==> config.mk <==
export PLATFORM = ihp-sg13g2
export DESIGN_NAME = fetch_unit_flat
export DESIGN_NICKNAME = d
export VERILOG_FILES = /design/src/rtl/paf_pkg.sv /design/src/rtl/fetch_mem_if.sv /design/src/rtl/pc_next.sv /design/src/rtl/fetch_unit.sv /design/src/flat_wrapper.sv
export SDC_FILE = /design/constraint.sdc
export NUM_CORES = 1
export LEC_CHECK = 0
export ABC_AREA = 1
export ABC_CLOCK_PERIOD_IN_PS = 2800
export BUFFER_PORTS_ARGS = -buffer_cell sg13g2_buf_4
export CAP_MARGIN = 20
export CORE_UTILIZATION = 49
export CTS_BUF_LIST = sg13g2_buf_2
export CTS_CLUSTER_DIAMETER = 100
export CTS_CLUSTER_SIZE = 7
export DETAILED_ROUTE_END_ITERATION = 7
export HOLD_SLACK_MARGIN = 0.1
export PLACE_DENSITY_LB_ADDON = 0.25
export SLEW_MARGIN = 25
export SYNTH_ARGS = -nofsm -noshare
export SYNTH_HDL_FRONTEND = slang
export SYNTH_SLANG_ARGS = --single-unit
==> constraint.sdc <==
create_clock -name clk -period 2.8 [get_ports clk]
set_clock_uncertainty 0.2 [all_clocks]
set_input_delay 0.14 -clock clk [delete_from_list [all_inputs] [get_ports clk]]
set_output_delay 0.14 -clock clk [all_outputs]
set_load 0.05 [all_outputs]
==> src/rtl/paf_pkg.sv <==
// Shared types and constants for the fetch/PC stage.
package paf_pkg;

  localparam int unsigned INSTR_W    = 32;
  localparam int unsigned OPCODE_MSB = 31;
  localparam int unsigned OPCODE_LSB = 26;
  localparam int unsigned OPCODE_W   = OPCODE_MSB - OPCODE_LSB + 1;
  localparam int unsigned PC_INC     = 4;

  typedef enum logic [1:0] {
    IDLE = 2'd0,
    REQ  = 2'd1,
    DONE = 2'd2
  } fetch_state_e;

endpackage

==> src/rtl/fetch_mem_if.sv <==
// Instruction memory read handshake (req/ack).
//   master: drives mem_req/mem_addr, receives mem_ack/mem_rdata
//   slave : the memory side
interface fetch_mem_if #(
  parameter int unsigned ADDR_W = 32
);
  import paf_pkg::*;

  logic               mem_req;
  logic [ADDR_W-1:0]  mem_addr;
  logic               mem_ack;
  logic [INSTR_W-1:0] mem_rdata;

  modport master (output mem_req, output mem_addr, input mem_ack, input mem_rdata);
  modport slave  (input mem_req, input mem_addr, output mem_ack, output mem_rdata);

endinterface

==> src/rtl/pc_next.sv <==
// Combinational next-PC select and alignment check.
//   in : pc, new_pc, offset (signed word offset), load_new_PC, sel_inc
//   out: next_pc, misaligned
// Macro FETCH_ALIGN_CHECK_EN: report unaligned targets instead of
// silently clearing bits [1:0].
module pc_next
  import paf_pkg::*;
#(
  parameter int unsigned ADDR_W = 32
) (
  input  logic [ADDR_W-1:0] pc,
  input  logic [ADDR_W-1:0] new_pc,
  input  logic [15:0]       offset,
  input  logic              load_new_PC,
  input  logic              sel_inc,
  output logic [ADDR_W-1:0] next_pc,
  output logic              misaligned
);

  logic [ADDR_W-1:0] rel_off;
  logic [ADDR_W-1:0] raw_pc;

  // Sign-extended word offset converted to a byte offset.
  assign rel_off = {{(ADDR_W-16){offset[15]}}, offset} << 2;

  always_comb begin
    raw_pc = new_pc;
    if (!load_new_PC) begin
      raw_pc = sel_inc ? (pc + ADDR_W'(PC_INC)) : (pc + rel_off);
    end
  end

`ifdef FETCH_ALIGN_CHECK_EN
  assign next_pc    = raw_pc;
  assign misaligned = (raw_pc[1:0] != 2'b00);
`else
  // Forced word alignment means the result can never be misaligned.
  assign next_pc    = raw_pc & ~ADDR_W'(3);
  assign misaligned = 1'b0;
`endif

endmodule

==> src/rtl/fetch_unit.sv <==
// Instruction fetch + program counter stage driven by the multi-cycle
// controller strobes.
//   clk, reset_n                         : clock, async active-low reset
//   enable_PC/load_new_PC/sel_inc/link   : PC update controls
//   new_pc, offset                       : absolute / relative targets
//   enable_I                             : start fetch at current pc
//   mem                                  : instruction memory req/ack port
//   instr, opcode, instr_valid, busy     : IR and fetch status
//   pc, link_addr, link_valid            : PC and return address
//   misalign_err                         : sticky unaligned-target flag
// Macro FETCH_ALIGN_CHECK_EN enables the misaligned-target check.
module fetch_unit
  import paf_pkg::*;
#(
  parameter int unsigned      ADDR_W   = 32,
  parameter logic [ADDR_W-1:0] RESET_PC = '0
) (
  input  logic                clk,
  input  logic                reset_n,
  input  logic                enable_PC,
  input  logic                load_new_PC,
  input  logic                sel_inc,
  input  logic                link,
  input  logic                enable_I,
  input  logic [ADDR_W-1:0]   new_pc,
  input  logic [15:0]         offset,
  fetch_mem_if.master         mem,
  output logic [INSTR_W-1:0]  instr,
  output logic [OPCODE_W-1:0] opcode,
  output logic                instr_valid,
  output logic                busy,
  output logic [ADDR_W-1:0]   pc,
  output logic [ADDR_W-1:0]   link_addr,
  output logic                link_valid,
  output logic                misalign_err
);

  fetch_state_e       state_q, state_d;
  logic [ADDR_W-1:0]  addr_q, addr_d;
  logic [INSTR_W-1:0] ir_q, ir_d;
  logic               mem_req_q, busy_q, instr_valid_q;
  logic [ADDR_W-1:0]  pc_q, pc_d;
  logic [ADDR_W-1:0]  link_addr_q, link_addr_d;
  logic               link_valid_q, link_valid_d;
  logic               err_q, err_d;
  logic [ADDR_W-1:0]  next_pc;
  logic               misaligned;

  pc_next #(.ADDR_W(ADDR_W)) u_pc_next (
    .pc          (pc_q),
    .new_pc      (new_pc),
    .offset      (offset),
    .load_new_PC (load_new_PC),
    .sel_inc     (sel_inc),
    .next_pc     (next_pc),
    .misaligned  (misaligned)
  );

  // Fetch FSM next state; address latched on entry so PC updates don't disturb it.
  always_comb begin
    state_d = state_q;
    addr_d  = addr_q;
    ir_d    = ir_q;
    unique case (state_q)
      IDLE: if (enable_I) begin
        state_d = REQ;
        addr_d  = pc_q;
      end
      REQ: if (mem.mem_ack) begin
        state_d = DONE;
        ir_d    = mem.mem_rdata;
      end
      DONE:    state_d = IDLE;
      default: state_d = IDLE;
    endcase
  end

  // PC / link next state; link address uses the pre-update pc.
  always_comb begin
    pc_d         = pc_q;
    err_d        = err_q;
    link_addr_d  = link_addr_q;
    link_valid_d = 1'b0;
    if (enable_PC) begin
      if (misaligned) err_d = 1'b1;
      else            pc_d  = next_pc;
      if (link) begin
        link_addr_d  = pc_q + ADDR_W'(PC_INC);
        link_valid_d = 1'b1;
      end
    end
  end

  always_ff @(posedge clk or negedge reset_n) begin
    if (!reset_n) begin
      state_q       <= IDLE;
      addr_q        <= '0;
      ir_q          <= '0;
      mem_req_q     <= 1'b0;
      busy_q        <= 1'b0;
      instr_valid_q <= 1'b0;
      pc_q          <= RESET_PC;
      link_addr_q   <= '0;
      link_valid_q  <= 1'b0;
      err_q         <= 1'b0;
    end else begin
      state_q       <= state_d;
      addr_q        <= addr_d;
      ir_q          <= ir_d;
      mem_req_q     <= (state_d == REQ);
      busy_q        <= (state_d != IDLE);
      instr_valid_q <= (state_d == DONE);
      pc_q          <= pc_d;
      link_addr_q   <= link_addr_d;
      link_valid_q  <= link_valid_d;
      err_q         <= err_d;
    end
  end

  assign mem.mem_req   = mem_req_q;
  assign mem.mem_addr  = addr_q;
  assign instr         = ir_q;
  assign opcode        = ir_q[OPCODE_MSB:OPCODE_LSB];
  assign instr_valid   = instr_valid_q;
  assign busy          = busy_q;
  assign pc            = pc_q;
  assign link_addr     = link_addr_q;
  assign link_valid    = link_valid_q;
  assign misalign_err  = err_q;

endmodule
==> src/flat_wrapper.sv <==
// flat-port wrapper written by rule: the top's interface ports become plain ports
module fetch_unit_flat import paf_pkg::*;
#(
  parameter int unsigned      ADDR_W   = 32,
  parameter logic [ADDR_W-1:0] RESET_PC = '0
)
  (clk, reset_n, enable_PC, load_new_PC, sel_inc, link, enable_I, new_pc, offset, instr, opcode, instr_valid, busy, pc, link_addr, link_valid, misalign_err, mem_mem_req, mem_mem_addr, mem_mem_ack, mem_mem_rdata);
  fetch_mem_if #(.ADDR_W(ADDR_W)) mem_i ();
  input  logic clk;
  input  logic reset_n;
  input  logic enable_PC;
  input  logic load_new_PC;
  input  logic sel_inc;
  input  logic link;
  input  logic enable_I;
  input  logic [ADDR_W-1:0] new_pc;
  input  logic [15:0] offset;
  output logic [INSTR_W-1:0] instr;
  output logic [OPCODE_W-1:0] opcode;
  output logic instr_valid;
  output logic busy;
  output logic [ADDR_W-1:0] pc;
  output logic [ADDR_W-1:0] link_addr;
  output logic link_valid;
  output logic misalign_err;
  output wire logic [$bits(mem_i.mem_req)-1:0] mem_mem_req;
  output wire logic [$bits(mem_i.mem_addr)-1:0] mem_mem_addr;
  input wire logic [$bits(mem_i.mem_ack)-1:0] mem_mem_ack;
  input wire logic [$bits(mem_i.mem_rdata)-1:0] mem_mem_rdata;
  assign mem_mem_req = mem_i.mem_req;
  assign mem_mem_addr = mem_i.mem_addr;
  assign mem_i.mem_ack = mem_mem_ack;
  assign mem_i.mem_rdata = mem_mem_rdata;
  fetch_unit #(.ADDR_W(ADDR_W), .RESET_PC(RESET_PC)) u_core (.clk(clk), .reset_n(reset_n), .enable_PC(enable_PC), .load_new_PC(load_new_PC), .sel_inc(sel_inc), .link(link), .enable_I(enable_I), .new_pc(new_pc), .offset(offset), .mem(mem_i), .instr(instr), .opcode(opcode), .instr_valid(instr_valid), .busy(busy), .pc(pc), .link_addr(link_addr), .link_valid(link_valid), .misalign_err(misalign_err));
endmodule
==> ihp-sg13g2_excerpts/config.mk <==
# Excerpt of ihp-sg13g2/config.mk
# A value set with ?= is a default, which the design's own settings replace.
export DONT_USE_CELLS += \
sg13g2_lgcp_1 \
sg13g2_sighold \
sg13g2_slgcp_1 \
sg13g2_dfrbp_2
export MIN_ROUTING_LAYER    ?= Metal2
export MAX_ROUTING_LAYER    ?= Metal5
==> ihp-sg13g2_excerpts/tech.lef <==
# Excerpt of ihp-sg13g2/lef/sg13g2_tech.lef
LAYER Metal2
  TYPE ROUTING ;
  DIRECTION VERTICAL ;
  PITCH 0.48 ;
  WIDTH 0.20 ;
END Metal2
LAYER Metal3
  TYPE ROUTING ;
  DIRECTION HORIZONTAL ;
  PITCH 0.42 ;
  WIDTH 0.20 ;
END Metal3
LAYER Metal4
  TYPE ROUTING ;
  DIRECTION VERTICAL ;
  PITCH 0.48 ;
  WIDTH 0.20 ;
END Metal4
LAYER Metal5
  TYPE ROUTING ;
  DIRECTION HORIZONTAL ;
  PITCH 0.42 ;
  WIDTH 0.20 ;
END Metal5
# Excerpt of ihp-sg13g2/lef/sg13g2_stdcell.lef
SITE CoreSite
  CLASS CORE ;
  SIZE 0.48 BY 3.78 ;
END CoreSite
==> ihp-sg13g2_excerpts/setRC.tcl <==
# Excerpt of ihp-sg13g2/setRC.tcl
# kohm/um and pF/um, for estimates until the routed wires are extracted.
set_layer_rc -layer Metal2 -resistance 2.53519E-03 -capacitance 1.69121E-04
set_layer_rc -layer Metal3 -resistance 1.54329E-03 -capacitance 1.82832E-04
set_layer_rc -layer Metal4 -resistance 6.31424E-04 -capacitance 1.66454E-04
set_layer_rc -layer Metal5 -resistance 6.84051E-04 -capacitance 8.57431E-05
set_wire_rc -signal -resistance 2.07259E-03 -capacitance 1.73072E-04
set_wire_rc -clock -resistance 2.48603E-03 -capacitance 1.44812E-04
==> ihp-sg13g2_excerpts/cells.lib <==
/* Excerpt of the cell library that the flow read, with its values unchanged. Cells: for some kinds
   of gate, the type with the most total area after synthesis of the first run. It also covers part
   of the worst setup path after synthesis of the first run. Some of that path's arcs have their
   delay table, in full. Other cells, attributes and tables are omitted. */
/* ihp-sg13g2/lib/sg13g2_stdcell_typ_1p20V_25C.lib */
library (sg13g2_stdcell_typ_1p20V_25C) {
  delay_model : table_lookup;
  capacitive_load_unit (1,pf);
  leakage_power_unit : "1pW";
  time_unit : "1ns";
  voltage_unit : "1V";
  input_threshold_pct_fall : 50;
  input_threshold_pct_rise : 50;
  nom_temperature : 25;
  nom_voltage : 1.2;
  output_threshold_pct_fall : 50;
  output_threshold_pct_rise : 50;
  slew_lower_threshold_pct_fall : 20;
  slew_lower_threshold_pct_rise : 20;
  slew_upper_threshold_pct_fall : 80;
  slew_upper_threshold_pct_rise : 80;
  operating_conditions (sg13g2_stdcell_typ_1p20V_25C) {
    process : 1;
    temperature : 25;
    voltage : 1.2;
  }
  lu_table_template (TIMING_DELAY_7x7ds1) {
    variable_1 : input_net_transition;
    variable_2 : total_output_net_capacitance;
  }
  cell (sg13g2_a21oi_1) {
    area : 9.072;
    cell_leakage_power : 114.477;
    pin (Y) {
      direction : "output";
      function : "!((A1*A2)+B1)";
    }
    pin (A1) {
      direction : "input";
      capacitance : 0.00301392;
    }
    pin (A2) {
      direction : "input";
      capacitance : 0.00304949;
    }
    pin (B1) {
      direction : "input";
      capacitance : 0.00287829;
    }
  }
  cell (sg13g2_a21oi_2) {
    area : 14.5152;
    pin (Y) {
      direction : "output";
      function : "!((A1*A2)+B1)";
      timing () {
        related_pin : "A1";
        timing_sense : negative_unate;
        timing_type : combinational;
        cell_rise (TIMING_DELAY_7x7ds1) {
          index_1 ("0.0186, 0.0966, 0.174, 0.3294, 0.6408, 1.263, 2.5074");
          index_2 ("0.001, 0.0468, 0.078, 0.1296, 0.216, 0.36, 0.6");
          values ( \
            "0.0426892, 0.17852, 0.269002, 0.418546, 0.668609, 1.08553, 1.78121", \
            "0.0672979, 0.210893, 0.301835, 0.45173, 0.702437, 1.11971, 1.81559", \
            "0.0802396, 0.238021, 0.330107, 0.480263, 0.7311, 1.14825, 1.84389", \
            "0.0951889, 0.285704, 0.384, 0.537452, 0.789222, 1.20678, 1.90207", \
            "0.110399, 0.361723, 0.476112, 0.64425, 0.905577, 1.32634, 2.02224", \
            "0.124845, 0.46811, 0.612654, 0.813549, 1.10723, 1.55231, 2.25791", \
            "0.1438, 0.608124, 0.804323, 1.06648, 1.4228, 1.93615, 2.69882" \
          );
        }
      }
    }
    pin (A1) {
      direction : "input";
      capacitance : 0.00581304;
    }
    pin (A2) {
      direction : "input";
      capacitance : 0.00608028;
    }
    pin (B1) {
      direction : "input";
      capacitance : 0.00564011;
    }
  }
  cell (sg13g2_dfrbpq_1) {
    area : 48.9888;
    cell_leakage_power : 510.516;
    pin (Q) {
      direction : "output";
      function : "IQ";
    }
    pin (CLK) {
      direction : "input";
      capacitance : 0.00276968;
    }
    pin (D) {
      direction : "input";
      capacitance : 0.00141962;
    }
    pin (RESET_B) {
      direction : "input";
      capacitance : 0.00508666;
    }
    ff (IQ,IQN) {
      clear : "RESET_B'";
      clocked_on : "CLK";
      next_state : "D";
    }
  }
  cell (sg13g2_mux2_1) {
    area : 18.144;
    cell_leakage_power : 246.339;
    pin (X) {
      direction : "output";
      function : "(!S*A0)+(S*A1)";
    }
    pin (A0) {
      direction : "input";
      capacitance : 0.00278055;
    }
    pin (A1) {
      direction : "input";
      capacitance : 0.00288461;
    }
    pin (S) {
      direction : "input";
      capacitance : 0.00505031;
    }
  }
  cell (sg13g2_nand2_1) {
    area : 7.2576;
    cell_leakage_power : 81.2456;
    pin (Y) {
      direction : "output";
      function : "!(A*B)";
    }
    pin (A) {
      direction : "input";
      capacitance : 0.00288593;
    }
    pin (B) {
      direction : "input";
      capacitance : 0.00297812;
    }
  }
  cell (sg13g2_nand3_1) {
    area : 9.072;
    pin (Y) {
      direction : "output";
      function : "!(A*B*C)";
      timing () {
        related_pin : "A";
        timing_sense : negative_unate;
        timing_type : combinational;
        cell_fall (TIMING_DELAY_7x7ds1) {
          index_1 ("0.0186, 0.0966, 0.174, 0.3294, 0.6408, 1.263, 2.5074");
          index_2 ("0.001, 0.0234, 0.039, 0.0648, 0.108, 0.18, 0.3");
          values ( \
            "0.0439296, 0.180243, 0.273306, 0.426913, 0.684112, 1.11264, 1.82685", \
            "0.0694206, 0.217081, 0.310674, 0.464647, 0.722055, 1.15111, 1.86538", \
            "0.0856332, 0.252329, 0.347774, 0.502035, 0.759518, 1.18809, 1.90242", \
            "0.108146, 0.311207, 0.416124, 0.575859, 0.834069, 1.2623, 1.97746", \
            "0.140848, 0.401689, 0.527262, 0.708536, 0.98259, 1.41476, 2.12781", \
            "0.187646, 0.531913, 0.692326, 0.915855, 1.23504, 1.70455, 2.43509", \
            "0.254861, 0.712685, 0.926169, 1.21319, 1.61689, 2.17871, 2.99382" \
          );
        }
      }
    }
    pin (A) {
      direction : "input";
      capacitance : 0.00287977;
    }
    pin (B) {
      direction : "input";
      capacitance : 0.00300949;
    }
    pin (C) {
      direction : "input";
      capacitance : 0.00297917;
    }
  }
  cell (sg13g2_o21ai_1) {
    area : 9.072;
    cell_leakage_power : 126.64;
    pin (Y) {
      direction : "output";
      function : "!((A1+A2)*B1)";
    }
    pin (A1) {
      direction : "input";
      capacitance : 0.00337155;
    }
    pin (A2) {
      direction : "input";
      capacitance : 0.0033406;
    }
    pin (B1) {
      direction : "input";
      capacitance : 0.00320963;
    }
  }
}
After elaboration in Yosys (flattened, before gate mapping)
Index checks and enable logic that the tools add are counted.
Widths: inputs -> output; s select.
{"block": "totals", "regBits": 130, "in_bits": 88, "out_inout_bits": 139, "elab_cells": 26}
{"block": "op_classes", "add_sub_neg": 2, "n_eq_ne": 3, "n_mux": 7, "n_reduce_logical": 5}
{"cell": "$mux 32", "count": 2}
{"cell": "$add 32x3->32 const B", "count": 1}
{"cell": "$add 32x32->32", "count": 1}
{"cell": "$reduce_and 2->1", "count": 3}
{"cell": "$eq 2x1->1 const B", "count": 2}
{"cell": "$mux 2", "count": 2}
{"cell": "$pmux 2 s2", "count": 1}
{"cell": "$eq 2x2->1 const B", "count": 1}
{"cell": "$logic_not 2->1", "count": 1}
{"cell": "$mux 1", "count": 2}
{"cell": "$reduce_bool 2->1", "count": 1}

Longest topological paths before layout
Gate-level depths: netlist of the first run.
{"block": "depth", "word_depth": 3, "mapped_depth": 31, "ltp_nobuf": 31}

Cells and area by module
Synthesis of the first run repeated with hierarchy kept, for this count alone.
{"block": "unflattened", "hier_cells": 839, "hier_area_um2": 12911.2}
{"module": "fetch_unit", "instances": 1, "cells_each": 503, "area_per_inst_um2": 9906.6, "seq_area_each_um2": 6515.5}
{"module": "pc_next", "instances": 1, "cells_each": 336, "area_per_inst_um2": 3004.6, "seq_area_each_um2": 0.0}

Worst setup path after synthesis of the first run
OpenSTA, ideal clock, no wires.
{"block": "synth_path", "kind": "flip-flop to flip-flop", "startpoint": "reg u_core.pc_q[3], in the netlist u_core.pc[3]", "endpoint": "reg u_core.pc_q[31], in the netlist u_core.pc[31]", "setup_ns": 0.119, "arrival_time_ns": 2.804, "t_required_ns": 2.481, "slack_ns": -0.323, "stages_incl_launch_ff": 32, "n_path_buf": 0, "synth_period_minus_slack_ns": 3.123, "path_cell_list": "dfrbpq_1 -> nand2_2 -> nor2_2 -> nand2_2 -> nor2_2 -> nand2_2 -> nor2_2 -> nand2_2 -> nor2_2 -> nand2_2 -> nor2_2 -> nand2_2 -> nor2_2 -> nand2_2 -> nor2_2 -> nand2_2 -> nor2_2 -> nand2_2 -> nor2_2 -> nand3_1 -> nor2_2 -> nand2_2 -> nor2_2 -> nand3_1 -> nand2b_2 -> nor2_2 -> nand2_2 -> xnor2_1 -> a21oi_2 -> nand2_2 -> nand2_2 -> nand2_2"}
{"block": "synth_via", "elab_chain_cells": 3, "elab_cells_between_ends": 4, "cone_classes": "2 x add/sub; 2 x mux"}
{"item": "start: declaration", "line_no": "fetch_unit.sv:42", "source": "logic [ADDR_W-1:0] pc_q, pc_d;"}
{"item": "start signal: assignment", "line_no": "fetch_unit.sv:113", "source": "pc_q <= pc_d;"}
{"item": "$add 32x32->32 / $add 32x3->32 (equally long branches)", "line_no": "pc_next.sv:29", "source": "raw_pc = sel_inc ? (pc + ADDR_W'(PC_INC)) : (pc + rel_off);"}
{"item": "$mux 32 *", "line_no": "pc_next.sv:29"}
{"item": "$mux 32 *", "line_no": "pc_next.sv:28", "source": "if (!load_new_PC) begin"}
Mark *: on every way between the ends. The rest lies on a longest branch, timed or not.
A chain may end at the register's enable or synchronous reset.

Worst setup path after layout of the first run
Same ends and word-level chain as after synthesis.

Cells and area after synthesis of the first run, for the excerpt's cell types
{"cell_type": "dfrbpq_1", "count": 126, "area_um2": 6172.6}
{"cell_type": "mux2_1", "count": 57, "area_um2": 1034.2}
{"cell_type": "nand2_1", "count": 124, "area_um2": 899.9}
{"cell_type": "o21ai_1", "count": 97, "area_um2": 880.0}
{"cell_type": "a21oi_1", "count": 78, "area_um2": 707.6}
{"cell_type": "nand3_1", "count": 43, "area_um2": 390.1}
{"cell_type": "a21oi_2", "count": 1, "area_um2": 14.5}
{"cell_type": "other types (24)", "count": 295, "area_um2": 2685.2}
{"cell_type": "all cells", "count": 821, "area_um2": 12784.1}

Slew, load and delay along the worst setup path after synthesis of the first run
OpenSTA, ideal clock, no wires.
{"block": "synth_path_start", "kind": "flip-flop to flip-flop", "launch_clk_at_ns": 0.0000}
{"cell_type": "dfrbpq_1", "pins": "CLK to Q", "edges": "rise to rise", "input_transition_ns": 0.0000, "load_cap_pF": 0.0700, "cell_delay_ns": 0.3422}
{"cell_type": "nand2_2", "pins": "B to Y", "edges": "rise to fall", "input_transition_ns": 0.2900, "load_cap_pF": 0.0105, "cell_delay_ns": 0.1159}
{"cell_type": "nor2_2", "pins": "B to Y", "edges": "fall to rise", "input_transition_ns": 0.0851, "load_cap_pF": 0.0108, "cell_delay_ns": 0.0834}
{"cell_type": "nand2_2", "pins": "A to Y", "edges": "rise to fall", "input_transition_ns": 0.0724, "load_cap_pF": 0.0105, "cell_delay_ns": 0.0661}
{"cell_type": "nor2_2", "pins": "B to Y", "edges": "fall to rise", "input_transition_ns": 0.0721, "load_cap_pF": 0.0108, "cell_delay_ns": 0.0790}
{"cell_type": "nand2_2", "pins": "A to Y", "edges": "rise to fall", "input_transition_ns": 0.0703, "load_cap_pF": 0.0105, "cell_delay_ns": 0.0654}
{"cell_type": "nor2_2", "pins": "B to Y", "edges": "fall to rise", "input_transition_ns": 0.0706, "load_cap_pF": 0.0108, "cell_delay_ns": 0.0785}
{"cell_type": "nand2_2", "pins": "A to Y", "edges": "rise to fall", "input_transition_ns": 0.0701, "load_cap_pF": 0.0105, "cell_delay_ns": 0.0653}
{"cell_type": "nor2_2", "pins": "B to Y", "edges": "fall to rise", "input_transition_ns": 0.0706, "load_cap_pF": 0.0108, "cell_delay_ns": 0.0785}
{"cell_type": "nand2_2", "pins": "A to Y", "edges": "rise to fall", "input_transition_ns": 0.0701, "load_cap_pF": 0.0105, "cell_delay_ns": 0.0653}
{"cell_type": "nor2_2", "pins": "B to Y", "edges": "fall to rise", "input_transition_ns": 0.0734, "load_cap_pF": 0.0108, "cell_delay_ns": 0.0794}
{"cell_type": "nand2_2", "pins": "A to Y", "edges": "rise to fall", "input_transition_ns": 0.0705, "load_cap_pF": 0.0105, "cell_delay_ns": 0.0655}
{"cell_type": "[... 8 more ...]"}
{"cell_type": "nor2_2", "pins": "B to Y", "edges": "fall to rise", "input_transition_ns": 0.1574, "load_cap_pF": 0.0108, "cell_delay_ns": 0.1017}
{"cell_type": "nand2_2", "pins": "A to Y", "edges": "rise to fall", "input_transition_ns": 0.0848, "load_cap_pF": 0.0105, "cell_delay_ns": 0.0701}
{"cell_type": "nor2_2", "pins": "B to Y", "edges": "fall to rise", "input_transition_ns": 0.0755, "load_cap_pF": 0.0110, "cell_delay_ns": 0.0809}
{"cell_type": "nand3_1", "pins": "A to Y", "edges": "rise to fall", "input_transition_ns": 0.0717, "load_cap_pF": 0.0095, "cell_delay_ns": 0.1157}
{"cell_type": "nand2b_2", "pins": "A_N to Y", "edges": "fall to fall", "input_transition_ns": 0.1327, "load_cap_pF": 0.0105, "cell_delay_ns": 0.1564}
{"cell_type": "nor2_2", "pins": "B to Y", "edges": "fall to rise", "input_transition_ns": 0.0486, "load_cap_pF": 0.0108, "cell_delay_ns": 0.0710}
{"cell_type": "nand2_2", "pins": "A to Y", "edges": "rise to fall", "input_transition_ns": 0.0696, "load_cap_pF": 0.0051, "cell_delay_ns": 0.0516}
{"cell_type": "xnor2_1", "pins": "B to Y", "edges": "fall to fall", "input_transition_ns": 0.0579, "load_cap_pF": 0.0087, "cell_delay_ns": 0.1199}
{"cell_type": "a21oi_2", "pins": "A1 to Y", "edges": "fall to rise", "input_transition_ns": 0.0966, "load_cap_pF": 0.0060, "cell_delay_ns": 0.0828}
{"cell_type": "nand2_2", "pins": "B to Y", "edges": "rise to fall", "input_transition_ns": 0.0518, "load_cap_pF": 0.0055, "cell_delay_ns": 0.0540}
{"cell_type": "nand2_2", "pins": "A to Y", "edges": "fall to rise", "input_transition_ns": 0.0347, "load_cap_pF": 0.0057, "cell_delay_ns": 0.0316}
{"cell_type": "nand2_2", "pins": "A to Y", "edges": "rise to fall", "input_transition_ns": 0.0337, "load_cap_pF": 0.0014, "cell_delay_ns": 0.0328}
{"block": "synth_capture", "arrival_time_ns": 2.8044, "t_required_ns": 2.4812, "slack_ns": -0.3232}

==> impl_metrics.toml, run 1 <==
[run_status]
status = "finished with violations"
violations = "max-fanout violations, negative setup slack"

[timing]
setup_viol = 10
period_share_pct = 104.3
drv_fanout = 1
relSlewSlack_pct = 85.56
timing_hold_violations_final = 0
holdWs_ps = 97.30
tightest_slew_ps = 362.0
worst_slack_ps = -119.3
clock.fmax_ghz = 0.3425
rsz0062_at_grt = "yes"
maxSlewViolCount = 0
fin_crit_ps = 2919
tns_ps = -568.5

[job]
maxCapViolCount = 0

[floorplan]
chipWidth_um = 196.5
num_rows = 42
initial_core_util_pct = 50.08
die-area_mm2 = 0.03862
coreArea_mm2 = 0.02553
die_h_um = 196.5
pin_count = 227
taps = 0

[routing]
post_drt_via_cell_ratio = 5.684
wl_per_cell_um = 28.17
vias = 7588
drt_iter0_markers = 543
dr.pass1.iters = 5
wl_um = 37600
drc = 0
postRouteAntennaNets = 0

[synthesis]
syn_inst = 821
synthFlopType = "dfrbpq_1"
yosysTopAreaCell = "dfrbpq_1"
yosysMostFrequentCell = "dfrbpq_1"
synth.avg_cell_area_um2 = 15.57
synth.distinct_cells = 31
synth_common_cells = "126 x dfrbpq_1, 124 x nand2_1, 97 x o21ai_1"
synthTopCellsByArea = "dfrbpq_1 48%, mux2_1 8.1%, nand2_1 7.0%"
yosys_warnings = 1
syn_area_mm2 = 0.01278
netlist.area_leader.share_pct = 48.28
seq_area_frac_synth_pct = 48.28
synth_seq_cells = 126

[worst_setup_path]
cp_slowest_stage_delay_ps = 200
worst_setup_path_start_kind = "flip-flop"
path_common_cell = "nand2_2"
cp_data_arrival_time_ps = 3040
crit_start = "u_core.pc[3]"
critPathKind = "reg2reg"
rr_startpoint = "u_core.pc[3]"
endpoint_kind = "flip-flop"
slowest_stage = "dfrbpq_2"
crit_required_ps = 2920
critPathMaxFanout = 2
ff2ff_path_depth = 31

[final_layout]
final_util_pct = 76.93
fillCellCount = 1014
area_growth_pct = 53.62
antenna_cells = 0
multi_input_area_mm2 = 0.005677
seqCellArea_mm2 = 0.006178
drive_gt1_share_pct = 23.75
fin_nets = 1421
fin_cells = 1335

[grt]
antenna_found_initial = 0
grtUsageTotal_pct = 12.83
grt_max_degree = 17
grt_pass1_wl_um = 56380
grt_pass1_vias = 7812
grt_overflow = 0

[cts]
cts_buffers = 49
cts_root_buffer = "buf_2"
h-tree-depth = 5
cts.sinks = 126
cts_buffer_depth = 3
cts_tree = "done"
clk_pin_slew_ps = 50
worstSkewPairLatency_ps = 440

[placed_design]
hpwl_um = 24070
place.gp.congestion = 0.5808
dp_cells = 1082
port_buffers = 217

[worst_hold_path]
holdPathStages = 2
worstHoldPathType = "reg2reg"
min_from = "u_core.mem.mem_addr[24]"

[power]
power.leakage_uw = 0.5640
ir_drop_mv = 5.956
power_uw = 7626
power.density_mw_per_mm2 = 388.3
## final timing paths
| kind | end | slack, ps |
|---|---|---|
| setup reg to reg | u_core.pc[31] | -120 |
| setup / recovery | u_core.pc[31] | -120 |
| hold / removal | u_core.mem.mem_addr[24] | 100 |
| hold reg to reg | u_core.mem.mem_addr[24] | 100 |
| min in group asynchronous | u_core.pc[22] | 310 |
| max in group asynchronous | u_core.mem.mem_addr[12] | 1540 |
## routing by layer
layer	vias up	wire, µm	track usage (%)
Metal1	3802	-	-
Metal2	3562	20040	32.66
Metal3	224	15950	19.42
Metal4	0	1610	0.7811
Metal5	-	0	0
## power by group
part	internal [µW]	switching [µW]
combinational	1320	1910
clock	360	505
sequential	3220	308
total	4900	2730
## sequential cells by signal (all words and copies together), names as in the netlist
register and flops:
u_core.busy 1, u_core.instr 32, u_core.instr_valid 1, u_core.link_addr 30, u_core.link_valid 1, u_core.mem.mem_addr 30, u_core.pc 30, u_core.state_q 1
## final cells by class
type,instances,share of cell area [%]
Multi-Input combinational cell,558,28.91
Clock buffer,51,2.356
Timing Repair Buffer,506,34.53
Sequential cell,126,31.46
Tie cell,7,0.2587
Clock inverter,2,0.05543
Inverter,85,2.439
## worst max-delay path, delay by kind of cell, from the launching register on
kind,cells,cell delay (ps)
flops,1,200
xor+xnor,1,120
simple gates,29,2190
compound gates,1,80
## through the flow
stage	area, µm²	setup WS (ps)
floorplan	12830	-212.9
global placement	16140	1.862
detailed placement	16140	-32.54
CTS	19480	-17.00
global route	19640	-394.8
finish	19640	-119.3
## cell families after synthesis
| logic type | count (synthesis) | share of synthesized area [%] |
|---|---|---|
| muxes | 58 | 8.246 |
| and+or+nand+nor | 272 | 17.57 |
| AOI/OAI and AO/OA | 183 | 13.17 |
| xor gates and xnor gates | 45 | 5.109 |
| DFF | 126 | 48.28 |
| other | 1 | 0.05677 |
| buffers and inverters | 136 | 7.565 |
## layout by cell type, fill, tap and decap left out, types with 9 or more instances in the layout
master,instances
nor2_1,33
xor2_1,12
buf_4,217
xnor2_1,33
inv_1,84
buf_2,56
nand3_1,43
nand2_2,17
mux2_1,57
nor2_2,12
nand2b_1,22
o21ai_1,97
dfrbpq_1,123
nor2b_1,9
a21oi_1,74
nand2_1,121
dlygate4sd3_1,168
buf_1,116
## what timing repair did
action | in CTS | in global routing
hold buffers | 166 | 2
pin swaps | 1 | 12
endpoints found under the hold margin | 110 | 2
setup buffers | 21 | 19
resized for setup | 0 | 13
setup endpoints to repair | 4 | 22
No activity file was read; power rests on OpenSTA's default activity.
==> run 2: changes to the inputs <==
--- a/config.mk
+++ b/config.mk
@@ -5,17 +5,18 @@
 export SDC_FILE = /design/constraint.sdc
 export NUM_CORES = 1
 export LEC_CHECK = 0
-export ABC_AREA = 1
+export ABC_AREA = 0
 export ABC_CLOCK_PERIOD_IN_PS = 2800
 export BUFFER_PORTS_ARGS = -buffer_cell sg13g2_buf_4
 export CAP_MARGIN = 20
-export CORE_UTILIZATION = 49
+export CORE_UTILIZATION = 50
 export CTS_BUF_LIST = sg13g2_buf_2
 export CTS_CLUSTER_DIAMETER = 100
 export CTS_CLUSTER_SIZE = 7
 export DETAILED_ROUTE_END_ITERATION = 7
 export HOLD_SLACK_MARGIN = 0.1
 export PLACE_DENSITY_LB_ADDON = 0.25
+export SKIP_CTS_REPAIR_TIMING = 1
 export SLEW_MARGIN = 25
 export SYNTH_ARGS = -nofsm -noshare
 export SYNTH_HDL_FRONTEND = slang
==> run 2 against run 1 <==
  * Largest power group unchanged
  * Final cell count up 3.6%
  * Wire length up 16%
  * Worst setup slack better by 200 ps
  * Sequential share of layout area down 1.8 points
  * First-iteration DRC count up 35%
  * Non-clock buffer count down 5
  * Critical endpoint is now u_core.pc[7]
  * The flow finishes with violations (max-fanout violations)
  * Sequential cell count unchanged
  * Clock-buffer cell count down 2
==> impl_metrics.toml, run 2 <==
[placed_design]
port_buffers = 217
place.gp.congestion = 0.5481
dp_cells = 1155
hpwl_um = 30010

[power]
ir_drop_mv = 4.941
power.leakage_uw = 0.6578
power_uw = 8015
power.density_mw_per_mm2 = 385.6

[worst_setup_path]
crit_required_ps = 2910
endpoint_kind = "flip-flop"
cp_data_arrival_time_ps = 2830
worst_setup_path_start_kind = "flip-flop"
critPathMaxFanout = 7
critPathKind = "reg2reg"

[cts]
h-tree-depth = 5
cts_tree = "done"
clk_pin_slew_ps = 60
cts_root_buffer = "buf_2"
cts.sinks = 126
cts_buffer_depth = 3
worstSkewPairLatency_ps = 440
cts_buffers = 49

[grt]
grt_pass1_vias = 7676
antenna_found_initial = 0
grtUsageTotal_pct = 11.66
grt_max_degree = 17
grt_pass1_wl_um = 55740
grt_overflow = 0

[synthesis]
syn_inst = 931
synth.avg_cell_area_um2 = 15.50
netlist.area_leader.share_pct = 42.79
synth.distinct_cells = 40
yosysMostFrequentCell = "dfrbpq_1"
synthFlopType = "dfrbpq_1"
yosysTopAreaCell = "dfrbpq_1"
seq_area_frac_synth_pct = 42.79
synth_seq_cells = 126
synthTopCellsByArea = "dfrbpq_1 43%, mux2_1 9.1%, o21ai_1 6.8%"
synth_common_cells = "126 x dfrbpq_1, 108 x o21ai_1, 90 x nand2_1"
syn_area_mm2 = 0.01443
yosys_warnings = 1

[floorplan]
chipWidth_um = 204.9
num_rows = 44
die_h_um = 204.9
taps = 0
coreArea_mm2 = 0.02818
initial_core_util_pct = 51.20
pin_count = 227
die-area_mm2 = 0.04197

[timing]
fin_crit_ps = 2719
maxSlewViolCount = 0
setup_viol = 0
period_share_pct = 97.10
tns_ps = 0
timing_hold_violations_final = 0
drv_fanout = 1
clock.fmax_ghz = 0.3678
relSlewSlack_pct = 80.03
holdWs_ps = 92.72
tightest_slew_ps = 500.8

[routing]
wl_per_cell_um = 31.66
post_drt_via_cell_ratio = 6.260
drc = 0
wl_metal4_um = 2520
dr_wl_metal3_um = 19890
wl_um = 43780
vias = 8657
routedLengthmetal2_um = 21360
postRouteAntennaNets = 0
dr.pass1.iters = 5
drt_iter0_markers = 734

[final_layout]
final_common_cell = "buf_4"
fin_nets = 1471
layout_common_cells = "217 x buf_4, 177 x dlygate4sd3_1, 126 x dfrbpq_1, 108 x o21ai_1, 105 x buf_1"
area_growth_pct = 44.08
largest_reg_flops = 32
antenna_cells = 0
fin_cells = 1383
drive_gt1_share_pct = 20.61

[job]
maxCapViolCount = 0

[run_status]
violations = "max-fanout violations"
status = "finished with violations"

[worst_hold_path]
worstHoldPathType = "reg2reg"
[run 2: area by class of cell]
cell class,count,area [µm²]
fill,1202,7394
sequential,126,6173
multi-input combinational,655,7049
tie,7,50.80
clock buffer,49,444.5
timing repair buffer,501,6820
clock inverter,2,10.89
inverter,43,239.5
[run 2: critical path: stages, from the launching register on]
cell and delay, ps:
dfrbpq_1 220, buf_1 160, or2_1 140, a221oi_1 200, o21ai_1 180, buf_1 180
o21ai_1 140, nand3_1 160, dlygate4sd3_1 430, a21oi_1 90, dlygate4sd3_1 410, o21ai_1 70
o21ai_1 40
[run 2: path summary, 6_finish.rpt]
path | to | slack [ps] | start | depth (start not counted)
max | u_core.pc[7] | 80 | u_core.pc[3] | 12
min | u_core.link_addr[10] | 90 | u_core.link_addr[10] | 2
max reg2reg | u_core.pc[7] | 80 | u_core.pc[3] | 12
min reg2reg | u_core.link_addr[10] | 90 | u_core.link_addr[10] | 2
max in group asynchronous | u_core.instr[29] | 1460 | reset_n | 5
min in group asynchronous | u_core.link_addr[28] | 270 | reset_n | 3
[run 2: stage by stage]
stage | area (µm²) | worst slack (ps) | utilization [%]
CTS | 17900 | 449.2 | 63.51
floorplan | 14470 | 628.0 | -
finish | 20790 | 81.07 | 73.76
global placement | 17440 | 514.8 | 61.89
global route | 20790 | -61.32 | 73.76
detailed placement | 17440 | 459.5 | 61.89
[run 2: cell families after synthesis]
logic type | Yosys count | share of synthesized area, %
xor gates and xnor gates | 40 | 4.024
muxes | 74 | 9.332
other | 1 | 0.05031
AOI/OAI and AO/OA | 209 | 14.61
buffers and inverters | 149 | 8.313
and+or+nand+nor | 332 | 20.89
DFF | 126 | 42.79
[run 2: power breakdown]
group,switching (µW),internal [µW],total [µW]
Combinational,2080,1500,3580
Clock,508,346,854
Sequential,340,3240,3580
[run 2: metal layers]
metal | vias up | track usage (%) | part of all wire (%)
Metal1 | 4222 | - | -
Metal5 | - | 0 | 0.041
Metal2 | 4057 | 27.03 | 49
Metal3 | 374 | 19.87 | 45
Metal4 | 4 | 0.4770 | 5.8
==> run 3: changes to the inputs <==
--- a/config.mk
+++ b/config.mk
@@ -6,9 +6,8 @@
 export NUM_CORES = 1
 export LEC_CHECK = 0
 export ABC_AREA = 0
-export ABC_CLOCK_PERIOD_IN_PS = 2800
+export ABC_CLOCK_PERIOD_IN_PS = 2200
 export BUFFER_PORTS_ARGS = -buffer_cell sg13g2_buf_4
-export CAP_MARGIN = 20
 export CORE_UTILIZATION = 50
 export CTS_BUF_LIST = sg13g2_buf_2
 export CTS_CLUSTER_DIAMETER = 100
==> constraint.sdc (replaced) <==
create_clock -name clk -period 2.2 [get_ports clk]
set_clock_uncertainty 0.2 [all_clocks]
set_input_delay 0.11 -clock clk [delete_from_list [all_inputs] [get_ports clk]]
set_output_delay 0.11 -clock clk [all_outputs]
set_load 0.05 [all_outputs]
==> run 3 against run 2 <==
  * The run still ends with max-fanout violations unresolved
  * Non-clock buffer count increased by 29
  * Combinational power increased by 32%
  * Final cell count increased by 2.1%
  * Sequential cell count unchanged
  * Worst setup slack got worse by 56 ps
  * Utilization increased by 0.97 points
  * Via count increased by 2.9%
  * Global-route usage increased by 0.11 points
  * Wire length increased by 5.7%
  * Critical path type is now in2reg
  * Critical endpoint is now u_core.instr[7]
  * Largest cell class is now non-clock buffers
  * Largest power group is now combinational logic
==> impl_metrics.toml, run 3 (same netlist as run 2, synthesis figures left out) <==
[timing]
tightest_slew_ps = 381.4
clock.fmax_ghz = 0.4598
timing_hold_violations_final = 0
tns_ps = 0
setup_viol = 0
fin_crit_ps = 2175
period_share_pct = 98.85
drv_fanout = 1
maxSlewViolCount = 0
holdWs_ps = 90.07
relSlewSlack_pct = 84.79

[cts]
cts_buffers = 49
cts_tree = "done"
worstSkewPairLatency_ps = 440
cts_buffer_depth = 3
h-tree-depth = 5
cts.sinks = 126
cts_root_buffer = "buf_2"
clk_pin_slew_ps = 50

[worst_setup_path]
crit_required_ps = 2300
critPathKind = "in2reg"
cp_data_arrival_time_ps = 2280
worst_setup_path_start_kind = "primary input"
endpoint_kind = "flip-flop"
critPathMaxFanout = 8

[final_layout]
fin_nets = 1500
fillCellCount = 1162
antenna_cells = 0
final_util_pct = 74.74
layout_common_cells = "217 x buf_4, 183 x dlygate4sd3_1, 126 x dfrbpq_1, 123 x buf_1, 108 x o21ai_1"
fin_area_mm2 = 0.02106
fin_cells = 1412
final_common_cell = "buf_4"
area_growth_pct = 45.98
drive_gt1_share_pct = 20.54
largest_reg_flops = 32

[grt]
grt_overflow = 0
grt_max_degree = 17
grt_pass1_vias = 7775
grt_pass1_wl_um = 55940
antenna_found_initial = 0
grtUsageTotal_pct = 11.78

[power]
ir_drop_mv = 6.987
power.leakage_uw = 0.6501
power.density_mw_per_mm2 = 493.3

[routing]
wl_um = 46270
drt_iter0_markers = 643
post_drt_via_cell_ratio = 6.308
drc = 0
postRouteAntennaNets = 0
dr.pass1.iters = 5
wl_per_cell_um = 32.77
vias = 8907

[floorplan]
initial_core_util_pct = 51.20
die_h_um = 204.9
die-area_mm2 = 0.04197
pin_count = 227
coreArea_mm2 = 0.02818
chipWidth_um = 204.9
taps = 0
num_rows = 44

[placed_design]
hpwl_um = 30460
port_buffers = 217
place_area_mm2 = 0.01761
dp_cells = 1177
place.gp.congestion = 0.5560

[worst_hold_path]
worstHoldPathType = "reg2reg"

[run_status]
violations = "max-fanout violations"
status = "finished with violations"

[job]
maxCapViolCount = 0
run 3: worst paths after layout:
check | start | end | slack (ps) | depth (start not counted)
max in group asynchronous | reset_n | u_core.link_addr[10] | 1110 | 5
worst min register to register | u_core.link_addr[17] | u_core.link_addr[17] | 90 | 2
worst max-delay path | mem_mem_ack | u_core.instr[7] | 30 | 8
worst min-delay path | u_core.link_addr[17] | u_core.link_addr[17] | 90 | 2
min in group asynchronous | reset_n | u_core.mem.mem_addr[14] | 170 | 3
worst max register to register | u_core.pc[8] | u_core.pc[22] | 120 | 10
run 3: critical path: stages:
cell,delay (ps)
dlygate4sd3_1,360
buf_4,90
dlygate4sd3_1,370
nand2_1,100
nor2_1,320
buf_1,300
mux2_1,230
dlygate4sd3_1,410
run 3: area by class of cell:
cell class | instances | area [µm²] | area share (%)
clock inverter | 2 | 10.89 | 0.05169
timing repair buffer | 530 | 7094 | 33.68
clock buffer | 49 | 444.5 | 2.111
multi-input combinational | 655 | 7049 | 33.47
sequential | 126 | 6173 | 29.31
tie | 7 | 50.80 | 0.2412
inverter | 43 | 239.5 | 1.137
run 3: routing by layer:
| metal | part of all wire (%) | global-route usage, % | vias to the layer above | wire [µm] |
|---|---|---|---|---|
| Metal4 | 6.7 | 0.4028 | 2 | 3081 |
| Metal5 | 0.030 | 0 | - | 14 |
| Metal2 | 48 | 26.02 | 4233 | 22300 |
| Metal3 | 45 | 21.10 | 395 | 20870 |
| Metal1 | - | - | 4277 | - |
run 3: power by group:
group | internal (µW) | switching, µW
Combinational | 2010 | 2730
Clock | 441 | 654
Sequential | 4120 | 431
Total | 6570 | 3810
run 3: through the flow:
| step | setup WS [ps] | power (µW) |
|---|---|---|
| 6_report | 25.35 | 10390 |
| 5_1_grt | -12.70 | 10750 |
| 4_1_cts | 85.79 | 9681 |
| 3_5_place_dp | 138.8 | 8655 |
| 3_3_place_gp | 165.6 | 8598 |
| 2_1_floorplan | 27.95 | 7095 |
